## config.mk

```make
export PLATFORM = asap7
export DESIGN_NAME = write_fifo
export DESIGN_NICKNAME = d
export VERILOG_FILES = /design/src/rtl/write_fifo.sv
export SDC_FILE = /design/constraint.sdc
export NUM_CORES = 1
export LEC_CHECK = 0
export BUFFER_PORTS_ARGS = -buffer_cell BUFx4_ASAP7_75t_R
export CAP_MARGIN = 20
export CORE_AREA = 1.5 1.5 11.9 12.1
export CORNER = TC
export CTS_BUF_LIST = BUFx4_ASAP7_75t_R BUFx8_ASAP7_75t_R
export CTS_CLUSTER_DIAMETER = 10
export CTS_CLUSTER_SIZE = 10
export DETAILED_ROUTE_END_ITERATION = 7
export DIE_AREA = 0 0 13.4 13.6
export PLACE_DENSITY = 0.79
export SYNTH_ARGS = -nofsm -noshare
export SYNTH_HDL_FRONTEND = slang
export SYNTH_SLANG_ARGS = --single-unit
```

## constraint.sdc

```tcl
# times in ps, capacitances in fF
create_clock -name i_clk -period 285 [get_ports i_clk]
set_input_delay 28.5 -clock i_clk [delete_from_list [all_inputs] [get_ports i_clk]]
set_output_delay 28.5 -clock i_clk [all_outputs]
set_load 5 [all_outputs]
```

## src/rtl/write_fifo.sv

```systemverilog
// Synchronous circular-buffer FIFO behind the multi-writer arbiter.
// Keeps a record count, registered full/empty, and sticky overflow/underflow flags.
module write_fifo #(
   parameter int DATA_W = 8,
   parameter int DEPTH  = 8
) (
   input  logic                     i_clk,
   input  logic                     i_reset,
   input  logic                     i_we,
   input  logic [DATA_W-1:0]        i_wdata,
   input  logic                     i_re,
   output logic [DATA_W-1:0]        o_rdata,
   output logic                     o_rvalid,
   output logic [$clog2(DEPTH):0]   o_records,
   output logic                     o_full,
   output logic                     o_empty,
   output logic                     o_overflow,
   output logic                     o_underflow
);

   localparam int AW    = $clog2(DEPTH);
   localparam int CNT_W = AW + 1;

   logic [DATA_W-1:0] mem [DEPTH];
   logic [AW-1:0]     wptr_r;
   logic [AW-1:0]     rptr_r;
   logic              rd_ok_s;
   logic              wr_ok_s;
   logic [CNT_W-1:0]  rec_next_s;

   // Accept decisions; a full FIFO still takes a write when a read frees a slot.
   always_comb begin
      rd_ok_s = i_re && !o_empty;
      wr_ok_s = i_we && (!o_full || rd_ok_s);
   end

   // Next record count from the accepted write/read pair.
   always_comb begin
      rec_next_s = o_records;
      case ({wr_ok_s, rd_ok_s})
         2'b10:   rec_next_s = o_records + CNT_W'(1);
         2'b01:   rec_next_s = o_records - CNT_W'(1);
         default: rec_next_s = o_records;
      endcase
   end

   // Storage array; contents are not cleared by reset.
   always_ff @(posedge i_clk) begin
      if (wr_ok_s && !i_reset) begin
         mem[wptr_r] <= i_wdata;
      end
   end

   // Pointers, registered read port, status and sticky error flags.
   always_ff @(posedge i_clk) begin
      if (i_reset) begin
         wptr_r      <= {AW{1'b0}};
         rptr_r      <= {AW{1'b0}};
         o_rdata     <= {DATA_W{1'b0}};
         o_rvalid    <= 1'b0;
         o_records   <= {CNT_W{1'b0}};
         o_full      <= 1'b0;
         o_empty     <= 1'b1;
         o_overflow  <= 1'b0;
         o_underflow <= 1'b0;
      end else begin
         if (wr_ok_s) begin
            wptr_r <= wptr_r + AW'(1);
         end
         if (rd_ok_s) begin
            o_rdata  <= mem[rptr_r];
            rptr_r   <= rptr_r + AW'(1);
            o_rvalid <= 1'b1;
         end else begin
            o_rvalid <= 1'b0;
         end
         o_records   <= rec_next_s;
         o_full      <= (rec_next_s == CNT_W'(DEPTH));
         o_empty     <= (rec_next_s == {CNT_W{1'b0}});
         o_overflow  <= o_overflow  | (i_we && !wr_ok_s);
         o_underflow <= o_underflow | (i_re && !rd_ok_s);
      end
   end

endmodule

```

==> Word level (Yosys, flattened, before mapping) <==
Memory sizes are Yosys's and may differ from the RTL's. A register that Yosys moved wholly into a read port is not among the register bits.
Cells that the tools add are included.
{ "totals": {"regBits": 15, "ramBits": 64, "inputBits": 12, "output_inout_bits": 17, "wordCells": 34, "memories": 1} }
{ "memory_table": {"columns": ["name", "words", "width", "rd", "rd_clocked_by_memory_dff", "wr", "line", "source"], "rows": [
  ["mem", 8, 8, 1, 1, 1, "24", "logic [DATA_W-1:0] mem [DEPTH];"]
]} }
{ "classes": {"addsub": 4, "eq_ne": 3, "n_mux": 4, "n_bitwise": 2, "n_reduce_logical": 12} }
{ "op_table": {"columns": ["op", "n"], "rows": [
  ["case mux 4 bit (2 select lines)", 1],
  ["adder 3 x 1 -> 3 bit, second input constant", 2],
  ["logical AND 1 bit", 5],
  ["logical NOT 1 bit", 5],
  ["adder 4 x 1 -> 4 bit, second input constant", 1],
  ["equality test 4 bit, second input constant", 1],
  ["logical NOT 4 bit", 1],
  ["subtractor 4 x 1 -> 4 bit, second input constant", 1],
  ["two-way mux 1 bit", 3],
  ["equality test 2 x 1 -> 1 bit, second input constant", 1],
  ["equality test 2 bit, second input constant", 1],
  ["OR 1 bit", 2],
  ["logical OR 1 bit", 1]
]} }

==> Depth between registers and ports, before layout <==
Gate-level depths: netlist of the first run.
{ "logic_depth": {"word_depth": 7, "ltp_mapped": 10} }

==> Worst setup path before layout of the first run <==
No wires, ideal clock.
{ "synth_path": {"path_type": "flip-flop to flip-flop", "from": "reg o_empty", "to": "reg o_full", "setup_ps": 20.3, "t_arrival_ps": 279.3, "t_required_ps": 264.7, "path_slack_ps": -14.7, "path_stages_with_launch": 10, "path_buffers": 0, "period_less_slack_ps": 299.7, "path_cell_list": "DFFHQNx1 -> AND2x2 -> NAND2x1 -> INVx2 -> FAx1 -> INVx1 -> AND5x1 -> OR4x1 -> OA21x2 -> AND3x1"} }
{ "synth_via": {"elab_chain_cells": 7} }
{ "synth_lines": {"columns": ["item", "line", "source"], "rows": [
  ["from (decl)", "16", "output logic o_empty,"],
  ["from (signal assigned)", "79", "o_empty <= (rec_next_s == {CNT_W{1'b0}});"],
  ["logical NOT 1 bit *", "33", "rd_ok_s = i_re && !o_empty;"],
  ["logical AND 1 bit *", "33", null],
  ["logical OR 1 bit", "34", "wr_ok_s = i_we && (!o_full || rd_ok_s);"],
  ["logical AND 1 bit", "34", null],
  ["equality test 2 x 1 -> 1 bit / equality test 2 bit (equally long branches)", "40", "case ({wr_ok_s, rd_ok_s})"],
  ["case mux 4 bit (2 select lines) *", "40", null],
  ["equality test 4 bit *", "78", "o_full <= (rec_next_s == CNT_W'(DEPTH));"],
  ["to (signal assigned)", "78", null],
  ["to (decl)", "15", "output logic o_full,"]
]} }
Every way passes the cells marked *; elsewhere a longest branch is shown, timed or not.
A chain may end at the register's enable or synchronous reset.

==> Worst setup path after layout of the first run <==
Ends and elaborated chain as after synthesis.

==> results of run 1 <==
-- logic make-up after synthesis --
logic type | after synthesis
and+or+nand+nor | 157
AOI/OAI and AO/OA | 117
buffers and inverters | 89
DFF | 87
xor gates and xnor gates | 5
adders and majority gates | 1
-- area by class of cell --
class	count	area [um2]	area share, %
Multi-Input combinational cell	280	27.5	42.3
Clock buffer	12	1.37	2.11
Timing Repair Buffer	54	5.53	8.52
Clock inverter	3	0.219	0.337
Sequential cell	87	25.4	39.1
Tap cell	76	2.22	3.42
Inverter	61	2.70	4.16
-- metal layers --
layer	vias to the layer above	GRT usage [%]
M4	34	1.39
M3	149	13.7
M7	-	0
M6	0	0
M5	0	2.61
M2	2018	15.8
M1	1567	-
-- per-stage QoR --
stage	TNS [ps]	instance area, um2	util (%)	hold WS (ps)	std cells
4_1_cts	0	64.8	60.9	8.90	572
2_1_floorplan	-4.55	59.5	-	36.7	456
6_report	0	64.9	61.0	10.4	573
5_1_grt	-5.27	64.9	61.0	8.08	573
3_5_place_dp	0	62.4	58.7	64.4	547
3_3_place_gp	0	62.4	58.7	64.0	547
-- final timing paths --
check / from / end / slack [ps] / depth (start not counted)
min reg2reg: mem[7][0] / mem[7][0] / 65 / 2
max reg2reg: o_empty / o_full / 2 / 9
max: o_empty / o_full / 2 / 9
min: i_reset / o_records[2] / 10 / 3
-- what timing repair did --
item | in CTS | in global routing
hold buffers | 9 | 0
pin swaps | 2 | 3
hold endpoints to repair | 50 | 0
setup endpoints to repair | 1 | 1
setup buffers | 1 | 1
-- registers in the layout, indices dropped and copies added, names as in the netlist, 3 cells and up --
name / count
rptr_r: 3
o_rdata: 8
wptr_r: 3
mem: 64
o_records: 4
-- cells in the mapped netlist --
master | n | area share (%)
FAx1 | 1 | 0.34
OR3x1 | 4 | 0.59
AND5x1 | 1 | 0.20
BUFx2 | 9 | 1.1
AND4x1 | 3 | 0.52
NOR2x1 | 54 | 8.0
BUFx6f | 10 | 2.5
NAND2x1 | 61 | 9.0
BUFx4f | 1 | 0.20
AND3x1 | 10 | 1.5
AO22x1 | 8 | 1.8
AO21x1 | 36 | 5.3
OR4x1 | 9 | 1.5
OA21x2 | 25 | 4.3
OA211x2 | 37 | 7.3
BUFx3 | 2 | 0.29
XNOR2x2 | 4 | 1.1
XOR2x2 | 1 | 0.27
OAI21x1 | 3 | 0.59
DFFHQNx1 | 87 | 43
INVx1 | 60 | 4.4
INVx2 | 1 | 0.098
OR5x1 | 3 | 0.59
AND2x2 | 11 | 1.6
AO32x1 | 1 | 0.20
NAND2x2 | 1 | 0.25
BUFx12f | 6 | 2.7
AO21x2 | 7 | 1.2
-- power by group through the flow --
| stage | combinational, uW | clock (uW) | sequential (uW) |
|---|---|---|---|
| 2_1_floorplan | 230 | 0 | 543 |
| 3_3_place_gp | 268 | 0 | 547 |
| 3_5_place_dp | 271 | 0 | 547 |
| 4_1_cts | 275 | 210 | 532 |
| 5_1_grt | 289 | 221 | 536 |
| 6_report | 275 | 209 | 531 |
-- worst max-delay path: stages, from the launching register on --
cell,delay (ps)
DFFHQNx1,59
AND2x4,27
NAND2x2,13
INVx3,12
FAx1,27
INVx1,18
OA211x2,38
OR4x1,47
OA21x2,24
AND3x1,17
==> impl_metrics.csv, run 1 <==
group,metric,value,unit
run_status,status,"completed",
yosys,synth-simple-area-share,23.7,%
yosys,synth_comb_area_leader,"simple AND/OR/NAND/NOR gates",
global_route,grt.total_usage,6.88,%
cells_and_area,area_delta_synth_final,9.26,%
cts,cts_buffers,9,
cts,clock_path_buffers,2,
timing,period_minus_slack,283,ps
global_route,grt_max_degree,67,
route,wl_m3,472,um
min_path,hold_class,"input port to register",
timing,finClkSkew,4.08,ps
timing,relSlewSlack,68.2,%
route,top_layer,"M5",
route,routedWlPerCell,1.72,um
yosys,syn_inst,456,
cts,clock_latency,64,ps
power_and_ir_drop,swShare,28.5,%
route,wl_m2,407,um
timing,clock.fmax,3.53,GHz
yosys,synth_cell_types,28,
route,via_count,3768,
cells_and_area,insertedDiodeCount,0,
yosys,synth_adder_area_share,0.344,%
route,firstDrtPassIters,2,
yosys,synth_seq_cells,87,
cts,clk_pin_slew_worst_paths,24,ps
yosys,synth-seq-area-share,42.7,%
global_route,grt_pass1_wl,1620,um
run,cap_violations,0,
power_and_ir_drop,seqPwrFrac,52.4,%
power_and_ir_drop,p_int,726,uW
cts,clock-sinks,87,
route,drt_iter0_drc,102,
timing,fin_crit_sh,99.4,%
route,wirelength,984,um
power_and_ir_drop,power_switching,289,uW
timing,finalHoldViolCount,0,
route,dr_wl_m4,72,um
critical_path,critPathMaxFanout,4,
power_and_ir_drop,ir_drop,0.00571,V
place,place_ws,2.52,ps
critical_path,path_class,"register to register",
cts,clk_root_buffer_cell,"BUFx4",
die,start_util,55.8,%
die,dieWidth,13.4,um
power_and_ir_drop,powerDensity,15600,nW/um2
cells_and_area,drive_above_1_share,31.8,%
place,hpwl,676,um
cells_and_area,mostFrequentLayoutCells,"86 x DFFHQNx1, 60 x INVx1, 60 x NAND2x1",
cells_and_area,fillers,588,
timing,worst_pin_slew,102,ps
power_and_ir_drop,clockPowerShare,20.6,%
critical_path,startpoint_type,"register",
cts,cts_tree,"done",
power_and_ir_drop,p_leak,0.0600,uW
timing,rsz0062_at_grt,"yes",
timing,fin_ws,1.83,ps
die,io_pins,29,
cts,cts.htree.levels,3,
cells_and_area,fin_nets,506,
cts,ctsResizeCount,0,
yosys,synth-xor-area-share,1.35,%
power_and_ir_drop,p_total,1010,uW
place,place.gp.congestion,0.530,
critical_path,worst_ep_arrival_time,346,ps
timing,setup_violations,0,
power_and_ir_drop,combinationalPowerShare,27.1,%
die,dieArea,182,um2
yosys,yosysWarnings,1,
place,io_buffers,28,
global_route,overflow,0,
critical_path,endpoint_kind,"register",
die,placement_rows,38,
critical_path,cp_data_required_time,348,ps
yosys,syn_area,59.4,um2
global_route,first_global_vias,3544,
die,core,106,um2
yosys,syn_avg_cell_area,0.130,um2
cells_and_area,final_common_cell,"DFFHQNx1",
route,ant_nets,0,
yosys,syn-num-nets,469,
route,via_per_inst,6.58,
route,drc,0,
yosys,synth-compound-area-share,20.6,%
die,die_height,13.6,um
timing,drv_slew,0,
Power figures use the tool's default switching activity.
==> inputs of run 2 (changes only) <==
Settings changed: CORE_AREA 1.5 1.5 11.9 12.1 to 1.5 1.5 13.2 11.1, DIE_AREA 0 0 13.4 13.6 to 0 0 14.7 12.6, PLACE_DENSITY 0.79 to 0.78.
==> impl_metrics.csv, run 2 (synthesis gave the netlist of run 1 again) <==
group,metric,value,unit
cts,clock_path_buffers,2,
critical_path,worst_ep_arrival_time,350,ps
cells_and_area,multi_input_area,27.5,um2
run_status,status,"completed",
route,ant_nets,0,
global_route,overflow,0,
route,wirelength,993,um
route,via_per_inst,6.65,
die,placement_rows,35,
power_and_ir_drop,powerDensity,15800,nW/um2
cells_and_area,largest_registers,"mem: 64 flops, o_rdata: 8 flops, o_records: 4 flops",
timing,fin_ws,0.209,ps
timing,worst_pin_slew,166,ps
route,drt_iter0_drc,72,
cells_and_area,fillers,562,
cells_and_area,mostFrequentLayoutCells,"86 x DFFHQNx1, 60 x INVx1, 60 x NAND2x1",
timing,period_minus_slack,285,ps
cells_and_area,stdcell_area,64.5,um2
route,via_count,3758,
cells_and_area,insertedDiodeCount,0,
critical_path,path_class,"register to register",
timing,setup_tns,0,ps
cts,clock-sinks,87,
cells_and_area,largest_register_ffs,64,
route,dr_wl_m4,86,um
route,drc,0,
global_route,first_global_vias,3445,
cts,cts_tree,"done",
place,io_buffers,28,
cts,clk_pin_slew_worst_paths,26,ps
cells_and_area,fin_nets,503,
die,dieArea,185,um2
cts,clk_root_buffer_cell,"BUFx4",
place,hpwl,669,um
timing,clock.fmax,3.51,GHz
route,top_layer,"M5",
global_route,grt_pass1_wl,1590,um
die,dieWidth,14.7,um
cells_and_area,seqCellArea,25.4,um2
run,cap_violations,0,
critical_path,critPathMaxFanout,5,
cells_and_area,drive_above_1_share,31.5,%
cts,cts_buffers,9,
cells_and_area,final_common_cell,"DFFHQNx1",
place,place_ws,3.64,ps
critical_path,startpoint_type,"register",
global_route,grt.total_usage,6.62,%
power_and_ir_drop,p_leak,0.0596,uW
cells_and_area,largest_register,"mem",
die,io_pins,29,
min_path,hold_class,"input port to register",
critical_path,endpoint_kind,"register",
place,placed_area,62.2,um2
critical_path,slowest_stage,"DFFHQNx1",
timing,timing.hold.ws,9.77,ps
cts,cts.htree.levels,3,
route,wl_m3,459,um
timing,fin_crit_sh,99.9,%
timing,setup_violations,0,
die,core,110,um2
route,wl_m2,417,um
global_route,grt_max_degree,67,
timing,finClkSkew,4.84,ps
critical_path,cp_data_required_time,350,ps
route,firstDrtPassIters,2,
place,place.gp.congestion,0.529,
critical_path,crit_path_cell_trace,"AND2x4, NAND2x2, INVx3, FAx1, INVx1, OA211x2, OR4x1, OA21x2, AND3x1",
timing,finalHoldViolCount,0,
die,die_height,12.6,um
cells_and_area,final_util,58.5,%
die,start_util,53.9,%
critical_path,cpPeakStageDelay,59,ps
cells_and_area,area_delta_synth_final,8.69,%
timing,rsz0062_at_grt,"yes",
power_and_ir_drop,ir_drop,0.00387,V
route,routedWlPerCell,1.76,um
cts,clock_latency,64,ps
timing,relSlewSlack,48.2,%
timing,drv_slew,0,
-- run 2: area by class of cell --
cell class / count / area share [%]
clock buffer: 15 / 2.49
timing repair buffer: 51 / 8.16
inverter: 61 / 4.18
tap: 70 / 3.16
multi-input combinational: 280 / 42.5
sequential: 87 / 39.3
clock inverter: 1 / 0.136
-- run 2: critical path: cells and delay by family, from the launching register on --
| kind | cells | cell delay [ps] |
|---|---|---|
| AO/OA/AOI/OAI | 2 | 62 |
| adder cells (fa/ha/maj) | 1 | 31 |
| buffers and inverters | 2 | 29 |
| flip-flops | 1 | 59 |
| AND/OR/NAND/NOR | 4 | 104 |
-- run 2: where the power goes --
group	internal (uW)	switching, uW	total (uW)	leakage, uW
Combinational	154	119	273	0.0383
Sequential	479	53.7	533	0.0193
Clock	101	115	216	0.00201
Total	734	287	1020	0.0596
-- run 2: what timing repair did --
action	in CTS	in global routing
setup buffers	0	0
setup endpoints to repair	0	1
hold buffers	9	0
resized for setup	0	0
endpoints found under the hold margin	57	0
-- run 2: per-stage QoR --
stage                     std cells  total power (uW)
after global placement          540               814
final                           565              1020
after global routing            565              1050
after detailed placement        540               818
after floorplan                 456               773
after CTS                       565              1030
-- run 2: metal layers --
metal  up-vias  GRT usage (%)
M1        1562              -
M2        2002           15.6
M3         161           12.5
M4          33           2.18
M5           0           2.10
M6           0              0
M7           -              0
-- run 2: final timing paths --
path	start	end	slack, ps	depth (start not counted)
worst max register to register	o_empty	o_full	0.2	9
worst min-delay path	i_reset	o_records[2]	10	3
worst min register to register	mem[6][2]	mem[6][2]	65	2
worst max-delay path	o_empty	o_full	0.2	9
==> inputs of run 3 (changes only) <==
Clock period 285 ps to 240 ps, I/O delays scaled along.
==> impl_metrics.csv, run 3 (synthesis gave the netlist of run 1 again) <==
group,metric,value,unit
global_route,grt_pass1_wl,1770,um
critical_path,crit_start,"o_empty",
timing,setup_tns,-827,ps
critical_path,rrSetupSlack,-41,ps
route,drc,0,
place,place_ws,-39.9,ps
global_route,use_m3,15.2,%
cts,cts_buffers,9,
place,io_buffers,28,
global_route,grt_max_degree,35,
route,via_per_inst,6.78,
timing,fin_crit_sh,117,%
critical_path,r2r-start,"o_empty",
cells_and_area,fin_nets,528,
power_and_ir_drop,ir_drop,0.00448,V
timing,finalHoldViolCount,0,
timing,clock.fmax,3.56,GHz
critical_path,ff2ff_path_depth,9,
cells_and_area,seqCellArea,25.4,um2
cts,clock_latency,64,ps
cts,clock_path_buffers,2,
power_and_ir_drop,p_leak,0.0707,uW
cells_and_area,multi_input_area,30.3,um2
cells_and_area,area_delta_synth_final,19.0,%
critical_path,cp_top_family,"simple AND/OR/NAND/NOR gates",
critical_path,path_buf_inv,2,
timing,finClkSkew,4.15,ps
critical_path,worst_ep_arrival_time,345,ps
cts,cts.htree.levels,3,
place,hpwl,716,um
global_route,grt.busiest_layer,"M2",
critical_path,crit_end,"o_full",
timing,worst_pin_slew,65.1,ps
global_route,overflow,0,
cells_and_area,largest_register,"mem",
min_path,hold_class,"input port to register",
die,die_height,12.6,um
cells_and_area,drive_above_1_share,43.5,%
cts,clk_pin_slew_worst_paths,26,ps
die,io_pins,29,
global_route,grt_use_m2,16.9,%
route,ant_nets,0,
route,via_count,4000,
cells_and_area,insertedDiodeCount,0,
run_status,status,"complete, but fails checks",
critical_path,critPathMaxFanout,3,
die,dieWidth,14.7,um
critical_path,path_depth,9,
timing,fin_ws,-40.9,ps
timing,setup_violations,68,
cts,clk_root_buffer_cell,"BUFx4",
cells_and_area,final_common_cell,"DFFHQNx1",
critical_path,startpoint_type,"register",
die,core,110,um2
critical_path,slowest_stage,"DFFHQNx1",
global_route,first_global_vias,3703,
critical_path,path_class,"register to register",
timing,relSlewSlack,79.7,%
global_route,m4_usage,1.72,%
cts,cts_tree,"done",
cells_and_area,stdcell_area,70.7,um2
timing,drv_slew,0,
critical_path,cpPeakStageDelay,59,ps
timing,rsz0062_at_grt,"yes",
place,placed_area,64.0,um2
die,dieArea,185,um2
run,cap_violations,0,
global_route,grt.total_usage,7.41,%
route,routedWlPerCell,1.87,um
cells_and_area,final_util,64.1,%
cells_and_area,fillers,505,
timing,period_minus_slack,281,ps
cells_and_area,largest_registers,"mem: 64 flops, o_rdata: 8 flops, o_records: 4 flops",
critical_path,worst_r2r_endpoint,"o_full",
place,place.gp.congestion,0.538,
route,drt_iter0_drc,101,
die,placement_rows,35,
cells_and_area,mostFrequentLayoutCells,"85 x DFFHQNx1, 60 x INVx1, 55 x NAND2x1",
critical_path,cp_data_required_time,304,ps
route,wirelength,1110,um
critical_path,crit_path_cell_trace,"AND2x4, NAND2x2, INVx3, FAx1, INVx1, OA211x2, OR4x1, OA21x2, AND3x1",
power_and_ir_drop,powerDensity,18000,nW/um2
route,firstDrtPassIters,3,
critical_path,endpoint_kind,"register",
cts,clock-sinks,87,
run_status,violations,"setup timing",
cells_and_area,largest_register_ffs,64,
die,start_util,53.9,%
run 3: final cells by class:
type	instances	area share, %
clock buffers	14	2.13
clock inverters	2	0.268
inverters	61	3.82
multi-input cells	280	42.8
flip-flops and latches	87	35.9
well taps	70	2.89
repair buffers	76	12.1
run 3: tightest hold or removal path, cell delays in order:
cell and delay (ps):
BUFx4 22, BUFx3 25, NOR2x1 16
run 3: power breakdown:
part	leakage (uW)	internal [uW]	switching [uW]	total (uW)
registers	0.0194	569	76.9	646
clock network	0.00202	115	141	256
logic	0.0493	217	150	367
run 3: how the worst min path moves through the flow:
stage,startpoint,to,cells past startpoint
floorplan,i_wdata[6],mem[3][6],1
global placement,i_wdata[2],mem[3][2],2
detailed placement,i_wdata[2],mem[3][2],2
CTS,i_reset,o_records[2],3
global route,i_wdata[2],mem[3][2],3
finish,i_reset,o_records[2],3
run 3: repair_timing:
action / CTS / global route
gates resized for setup: 48 / 17
endpoints found under the hold margin: 61 / 0
hold buffers: 8 / 0
setup endpoints to repair: 67 / 72
cloned: 5 / 0
setup buffers: 2 / 2
pin swaps: 5 / 2
run 3: per-layer routing:
metal,wire length [um],vias to the layer above
M1,-,1612
M2,431,2177
M3,560,177
M4,83,34
M5,30,0
M6,0,0
M7,0,-
run 3: through the flow:
step | cells | hold WS, ps | power (uW)
after floorplan | 456 | 32.2 | 920
after global placement | 557 | 62.5 | 980
after detailed placement | 557 | 62.4 | 986
after CTS | 588 | 5.90 | 1250
after global routing | 590 | 5.70 | 1300
final | 590 | 8.39 | 1270
